$ cat src/rtl/mmac_pkg.sv
// rtl/mmac_pkg.sv - shared constants and types for the packed-matrix operand loader
//
// Purpose : default matrix geometry, element type and the loader FSM state
//           encoding used by mmac_operand_loader and mmac_elem_buf.
// Contents: M_SIZE, VAR_WIDTH, N_ELEM, DATA_WIDTH constants;
//           elem_t element type; loader_state_e FSM states;
//           col_major_pos() helper mapping a column-major beat index to
//           its row-major packed position.

package mmac_pkg;

    localparam int M_SIZE     = 4;
    localparam int VAR_WIDTH  = 8;
    localparam int N_ELEM     = M_SIZE * M_SIZE;
    localparam int DATA_WIDTH = N_ELEM * VAR_WIDTH;

    typedef logic [VAR_WIDTH-1:0] elem_t;

    typedef enum logic [1:0] {
        LOAD_A = 2'd0,
        LOAD_B = 2'd1,
        HOLD   = 2'd2
    } loader_state_e;

    // Beat k of a column-major stream is element (r = k % m, c = k / m),
    // which lives at packed position r*m + c.
    function automatic int unsigned col_major_pos(input int unsigned k, input int unsigned m);
        return (k % m) * m + (k / m);
    endfunction

endpackage

$ cat src/rtl/mmac_elem_buf.sv
// rtl/mmac_elem_buf.sv - one M_SIZE x M_SIZE element register file with packed read-out
//
// Purpose : stores one matrix, one element per write, and presents it as a
//           single packed word (element (r,c) at bits
//           [(r*M_SIZE+c)*VAR_WIDTH +: VAR_WIDTH]).
// Ports   :
//   clock        in   1                 rising-edge clock
//   reset        in   1                 synchronous, active-low; clears all elements
//   wr_en_i      in   1                 write one element this cycle
//   wr_idx_i     in   IDX_W             linear beat index within the matrix
//   wr_data_i    in   VAR_WIDTH         element value
//   col_major_i  in   1                 1: wr_idx_i counts column-major; 0: row-major
//   data_o       out  N*VAR_WIDTH       packed matrix

module mmac_elem_buf #(
    parameter int M_SIZE    = mmac_pkg::M_SIZE,
    parameter int VAR_WIDTH = mmac_pkg::VAR_WIDTH,
    localparam int N        = M_SIZE * M_SIZE,
    localparam int IDX_W    = $clog2(N),
    localparam int DW       = N * VAR_WIDTH
) (
    input  logic                 clock,
    input  logic                 reset,
    input  logic                 wr_en_i,
    input  logic [IDX_W-1:0]     wr_idx_i,
    input  logic [VAR_WIDTH-1:0] wr_data_i,
    input  logic                 col_major_i,
    output logic [DW-1:0]        data_o
);

    import mmac_pkg::*;

    logic [DW-1:0]    data_q;
    logic [IDX_W-1:0] pos;

    // Storage is always row-major; only the incoming index is remapped.
    always_comb begin
        pos = wr_idx_i;
        if (col_major_i) begin
            pos = IDX_W'(col_major_pos(int'(wr_idx_i), M_SIZE));
        end
    end

    always_ff @(posedge clock) begin
        if (!reset) begin
            data_q <= '0;
        end else if (wr_en_i) begin
            data_q[pos*VAR_WIDTH +: VAR_WIDTH] <= wr_data_i;
        end
    end

    assign data_o = data_q;

endmodule

$ cat src/rtl/mmac_operand_loader.sv
// rtl/mmac_operand_loader.sv - byte-serial A+B element stream to packed matrix pair
//
// Purpose : accepts N_ELEM beats of A then N_ELEM beats of B (valid/ready),
//           packs each into a DATA_WIDTH word and holds the pair for the
//           multiply/accumulate consumer behind a valid/ready handshake.
//           Frames whose in_last marker is misplaced are aborted with an
//           err_len pulse; a final beat missing in_last still delivers the
//           pair but also pulses err_len.
// Build option: define MMAC_LOADER_BCOL_EN to accept B beats column-major
//           (A is always row-major; output packing is the same either way).
// Ports   :
//   clock      in   1           rising-edge clock
//   reset      in   1           synchronous, active-low
//   in_valid   in   1           element beat valid
//   in_ready   out  1           loader can accept a beat
//   in_data    in   VAR_WIDTH   element value
//   in_last    in   1           marks the final beat of an A+B frame
//   mat_valid  out  1           matrixA/matrixB hold a complete pair
//   mat_ready  in   1           consumer takes the pair
//   matrixA    out  DATA_WIDTH  packed A
//   matrixB    out  DATA_WIDTH  packed B
//   err_len    out  1           one-cycle pulse on frame length / in_last mismatch

module mmac_operand_loader #(
    parameter int M_SIZE     = mmac_pkg::M_SIZE,
    parameter int VAR_WIDTH  = mmac_pkg::VAR_WIDTH,
    localparam int DATA_WIDTH = M_SIZE * M_SIZE * VAR_WIDTH
) (
    input  logic                  clock,
    input  logic                  reset,
    input  logic                  in_valid,
    output logic                  in_ready,
    input  logic [VAR_WIDTH-1:0]  in_data,
    input  logic                  in_last,
    output logic                  mat_valid,
    input  logic                  mat_ready,
    output logic [DATA_WIDTH-1:0] matrixA,
    output logic [DATA_WIDTH-1:0] matrixB,
    output logic                  err_len
);

    import mmac_pkg::*;

    localparam int               N_EL     = M_SIZE * M_SIZE;
    localparam int               IDX_W    = $clog2(N_EL);
    localparam logic [IDX_W-1:0] LAST_IDX = IDX_W'(N_EL - 1);

`ifdef MMAC_LOADER_BCOL_EN
    localparam logic B_COL_MAJOR = 1'b1;
`else
    localparam logic B_COL_MAJOR = 1'b0;
`endif

    loader_state_e    state_q, state_d;
    logic [IDX_W-1:0] cnt_q, cnt_d;
    logic             in_ready_q, in_ready_d;
    logic             err_q, err_d;
    logic             wr_a, wr_b;
    logic             beat;

    assign beat = in_valid && in_ready_q;

    always_ff @(posedge clock) begin
        if (!reset) begin
            state_q    <= LOAD_A;
            cnt_q      <= '0;
            in_ready_q <= 1'b0;
            err_q      <= 1'b0;
        end else begin
            state_q    <= state_d;
            cnt_q      <= cnt_d;
            in_ready_q <= in_ready_d;
            err_q      <= err_d;
        end
    end

    always_comb begin
        state_d = state_q;
        cnt_d   = cnt_q;
        err_d   = 1'b0;
        wr_a    = 1'b0;
        wr_b    = 1'b0;

        case (state_q)
            LOAD_A: begin
                if (beat) begin
                    wr_a = 1'b1;
                    if (in_last) begin
                        // in_last can never be legal inside A: abort the frame.
                        err_d   = 1'b1;
                        state_d = LOAD_A;
                        cnt_d   = '0;
                    end else if (cnt_q == LAST_IDX) begin
                        state_d = LOAD_B;
                        cnt_d   = '0;
                    end else begin
                        cnt_d = cnt_q + 1'b1;
                    end
                end
            end
            LOAD_B: begin
                if (beat) begin
                    wr_b = 1'b1;
                    if (cnt_q == LAST_IDX) begin
                        // Missing in_last is flagged but the pair is still usable.
                        err_d   = !in_last;
                        state_d = HOLD;
                    end else if (in_last) begin
                        err_d   = 1'b1;
                        state_d = LOAD_A;
                        cnt_d   = '0;
                    end else begin
                        cnt_d = cnt_q + 1'b1;
                    end
                end
            end
            HOLD: begin
                if (mat_ready) begin
                    state_d = LOAD_A;
                    cnt_d   = '0;
                end
            end
            default: begin
                state_d = LOAD_A;
                cnt_d   = '0;
            end
        endcase
    end

    // Registered ready: no combinational path from mat_ready to in_ready,
    // so a freed loader accepts again only the cycle after the handshake.
    assign in_ready_d = (state_d != HOLD);

    assign in_ready  = in_ready_q;
    assign mat_valid = (state_q == HOLD);
    assign err_len   = err_q;

    mmac_elem_buf #(
        .M_SIZE    (M_SIZE),
        .VAR_WIDTH (VAR_WIDTH)
    ) u_buf_a (
        .clock       (clock),
        .reset       (reset),
        .wr_en_i     (wr_a),
        .wr_idx_i    (cnt_q),
        .wr_data_i   (in_data),
        .col_major_i (1'b0),
        .data_o      (matrixA)
    );

    mmac_elem_buf #(
        .M_SIZE    (M_SIZE),
        .VAR_WIDTH (VAR_WIDTH)
    ) u_buf_b (
        .clock       (clock),
        .reset       (reset),
        .wr_en_i     (wr_b),
        .wr_idx_i    (cnt_q),
        .wr_data_i   (in_data),
        .col_major_i (B_COL_MAJOR),
        .data_o      (matrixB)
    );

endmodule

$ cat config.mk
export PLATFORM = asap7
export DESIGN_NAME = mmac_operand_loader
export DESIGN_NICKNAME = d
export VERILOG_FILES = /design/src/rtl/mmac_pkg.sv /design/src/rtl/mmac_elem_buf.sv /design/src/rtl/mmac_operand_loader.sv
export SDC_FILE = /design/constraint.sdc
export NUM_CORES = 1
export LEC_CHECK = 0
export BUFFER_PORTS_ARGS = -buffer_cell BUFx2_ASAP7_75t_R
export CORE_MARGIN = 1
export CORE_UTILIZATION = 50
export CORNER = TC
export DETAILED_ROUTE_END_ITERATION = 12
export HOLD_SLACK_MARGIN = 2.0
export PLACE_DENSITY = 0.75
export SETUP_SLACK_MARGIN = 5.0
export SYNTH_ARGS = -nofsm -noshare
export SYNTH_HDL_FRONTEND = slang
export SYNTH_HIERARCHICAL = 1
export SYNTH_MINIMUM_KEEP_SIZE = 0
export SYNTH_SLANG_ARGS = --single-unit
$ cat constraint.sdc
# times in ps, capacitances in fF
create_clock -name clock -period 420 [get_ports clock]
set_input_delay 84 -clock clock [delete_from_list [all_inputs] [get_ports clock]]
set_output_delay 84 -clock clock [all_outputs]
set_load 1 [all_outputs]
==> impl_metrics.ini <==
[timing]
unrepaired_setup_endpoints_after_global_routing = no
fin_hold_ws_ps = 30.5
hold_viol_final = 0
worst_slew_margin_rel_pct = 53.2
minimum_period_implied_by_the_final_worst_setup_slack_ps = 374
max_clock_freq_mhz = 2670
finalCritPeriodShare_pct = 89.1
setup_tns_final_ps = 0
timing.clock.skew_ps = 8.08
finalSetupViolCount = 0
worst_pin_slew_ps = 150
slew_violations = 0

[power_and_ir_drop]
worst_ir_drop_vdd_mv = 2.26
power_density_nw_per_um2 = 6930
total_leakage_power_nw = 214

[placement]
placement.io_buffers = 271
hpwlAfterDp_um = 2710
dpl_cell_area_um2 = 192
place.detailed.instances = 1757
gpl.final_weighted_congestion = 0.576

[clock_tree]
worst_skew_pair.late_latency_ps = 101
cts_setup_buffers = 0
tritoncts = built
ctsRootBufferMaster = BUFx4_ASAP7_75t_R
cts.path.max_buffers = 3
clock_sink_count = 264
clock_tree.htree_level_count = 1
cts_hold_buf = 0
post_cts_resized = 0
worst_setup_hold_path_clk_slew_ps = 16
tritoncts.num_buffers = 30

[routing]
detail-route-antenna-nets = 0
initialDrtViolationCount = 363
post_drt_wl_per_cell_um = 2.24
dr.pass1.iters = 4
remaining_drc_errors = 0
postRouteWirelength_um = 4050
detail_route.vias_per_cell = 7.20
vias = 12982

[flow_run]
drv_cap = 0

[yosys]
synth.area.top_cells = DFFHQNx1_ASAP7_75t_R (44%), OA211x2_ASAP7_75t_R (11%), NAND2x1_ASAP7_75t_R (7.5%)
synth-warning-count = 34
synth_simple_gate_area_share_pct = 22.7
syn_inst = 1419
synth_xor_area_share_pct = 0.0993
seq_area_frac_synth_pct = 43.7
dominant_combinational_cell_family_by_area_after_synthesis = simple AND/OR/NAND/NOR gates
synthArstFlopShare_pct = 0
synth_top_cell_by_area = DFFHQNx1_ASAP7_75t_R
synth_compound_area_share_pct = 20.2
post_synth_num_cell_types = 44
syn_area_um2 = 176
post_synth_fa_ha_maj_area_fraction_pct = 0
syn_area_per_cell_um2 = 0.124
synth_top_flop_cell = DFFHQNx1_ASAP7_75t_R
synthDominantCellAreaShare_pct = 43.7
seq_cells_post_synth = 264

[layout]
nFillCells = 1827
num_antenna_cells = 0
layout-area-overhead-vs-synth_pct = 12.9
final_cells = 1804
final_design_area_no_fill_um2 = 199
finish.net_count = 1664
layout_cell_share_with_drive_strength_beyond_1_pct = 42.1

[worst_setup_path]
worstSetupEndpointType = flop
cp.required_ps = 504
critical_path.startpoint_type = flop
critPathKind = flop to flop
worstPathMaxFanout = 16
cp.arrival_ps = 458

[global_route]
globalRoute.totalOverflow = 0
grt_usage_pct = 10.8
global_route_wire_length_before_repair_um = 6130
grt_max_degree = 87
first_global_vias = 11806

[outcome]
run_status = completed

[die]
initial_core_util_pct = 50.5
dieHeight_um = 20.8
core_um2 = 349
floorplan.rows = 69
dieArea_um2 = 432
floorplan.die.width_um = 20.8
ioPinCount = 272

[worst_hold_path]
hold_path_class = input port to flop
-- cells in the final DEF, fill, tap and decap left out, types with 3 or more instances in the layout --
cell                  count
BUFx2_ASAP7_75t_R       275
AO21x1_ASAP7_75t_R       54
BUFx4f_ASAP7_75t_R        8
OA21x2_ASAP7_75t_R       71
AND2x2_ASAP7_75t_R       89
INVx1_ASAP7_75t_R       278
OA211x2_ASAP7_75t_R     166
INVx2_ASAP7_75t_R         5
NOR2x1_ASAP7_75t_R       58
AND5x1_ASAP7_75t_R       10
OR2x2_ASAP7_75t_R        11
OAI21x1_ASAP7_75t_R      11
AND4x1_ASAP7_75t_R        9
OR5x1_ASAP7_75t_R         5
AO32x1_ASAP7_75t_R       13
BUFx3_ASAP7_75t_R        22
BUFx8_ASAP7_75t_R        28
AOI21x1_ASAP7_75t_R       3
OR4x1_ASAP7_75t_R         9
OR3x1_ASAP7_75t_R         8
NAND2x1_ASAP7_75t_R     152
TIELOx1_ASAP7_75t_R       7
BUFx4_ASAP7_75t_R         3
AND3x1_ASAP7_75t_R       77
DFFHQNx1_ASAP7_75t_R    264
-- area by class of cell --
cell class	count	area (µm²)	share of cell area (%)
well taps	138	4.02	2.02
flip-flops and latches	264	77.0	38.7
clock buffers	46	7.14	3.59
multi-input cells	768	75.8	38.1
clock inverters	1	0.0729	0.0366
inverters	285	12.6	6.34
tie cells	7	0.306	0.154
repair buffers	295	22.0	11.1
-- logic make-up after synthesis --
| kind of cell | Yosys count |
|---|---|
| AND/OR/NAND/NOR | 441 |
| AO/OA/AOI/OAI | 326 |
| other | 1 |
| buffers and inverters | 386 |
| XOR/XNOR | 1 |
| flip-flops | 264 |
-- power breakdown --
part / total (mW) / switching [mW] / internal, mW
logic: 0.0542 / 0.0392 / 0.0148
registers: 0.751 / 0.00119 / 0.749
clock network: 0.574 / 0.256 / 0.317
total: 1.38 / 0.297 / 1.08
-- registers in the layout, summed over array words and instances (netlist names) --
register	flops
u_buf_a/data_o	128
u_buf_b/data_o	128
cnt_q	4
state_q	2
err_len	1
in_ready	1
-- worst max-delay path, cell delays in order (launching register included) --
cell	delay, ps
DFFHQNx1_ASAP7_75t_R	62
INVx1_ASAP7_75t_R	54
BUFx3_ASAP7_75t_R	49
AND3x4_ASAP7_75t_R	44
INVx1_ASAP7_75t_R	15
AO21x1_ASAP7_75t_R	67
NAND2x1_ASAP7_75t_R	26
OA211x2_ASAP7_75t_R	31
-- cell usage after synthesis, types with 2 or more instances --
cell,number
AND2x2_ASAP7_75t_R,89
AND2x4_ASAP7_75t_R,2
AND3x1_ASAP7_75t_R,77
AND3x2_ASAP7_75t_R,2
AND3x4_ASAP7_75t_R,2
AND4x1_ASAP7_75t_R,9
AND5x1_ASAP7_75t_R,10
AO21x1_ASAP7_75t_R,54
AO221x1_ASAP7_75t_R,2
AO32x1_ASAP7_75t_R,13
AOI21x1_ASAP7_75t_R,3
BUFx12f_ASAP7_75t_R,5
BUFx2_ASAP7_75t_R,46
BUFx3_ASAP7_75t_R,18
BUFx4f_ASAP7_75t_R,5
BUFx6f_ASAP7_75t_R,27
DFFHQNx1_ASAP7_75t_R,264
INVx1_ASAP7_75t_R,278
INVx2_ASAP7_75t_R,5
NAND2x1_ASAP7_75t_R,152
NOR2x1_ASAP7_75t_R,58
NOR2x2_ASAP7_75t_R,2
OA211x2_ASAP7_75t_R,166
OA21x2_ASAP7_75t_R,71
OAI21x1_ASAP7_75t_R,11
OR2x2_ASAP7_75t_R,11
OR3x1_ASAP7_75t_R,8
OR4x1_ASAP7_75t_R,9
OR5x1_ASAP7_75t_R,5
-- routing by layer --
layer	vias to the layer above	wire (µm)	global-route usage [%]	share of wire, %
M1	5044	-	-	-
M2	6862	1630	26.0	40
M3	903	1880	21.2	47
M4	173	403	3.18	10
M5	0	128	2.31	3.2
M6	0	0	0	0
M7	-	0	0	0
-- final timing paths --
path / start / depth (start not counted) / slack [ps] / to
hold / removal: in_valid / 3 / 31 / err_len
setup / recovery: cnt_q[1] / 7 / 46 / u_buf_b/data_o[118]
setup reg to reg: cnt_q[1] / 7 / 46 / u_buf_b/data_o[118]
hold reg to reg: u_buf_a/data_o[127] / 2 / 76 / u_buf_a/data_o[127]
-- through the flow --
| stage | total power, mW | setup WS [ps] | utilization [%] |
|---|---|---|---|
| 2_1_floorplan | 0.817 | 70.9 | - |
| 3_3_place_gp | 0.829 | 44.5 | 54.9 |
| 3_5_place_dp | 0.829 | 39.0 | 54.9 |
| 4_1_cts | 1.38 | 53.9 | 57.0 |
| 5_1_grt | 1.41 | 39.0 | 57.0 |
| 6_report | 1.38 | 45.9 | 57.0 |
(Power assumes the default switching activity.)
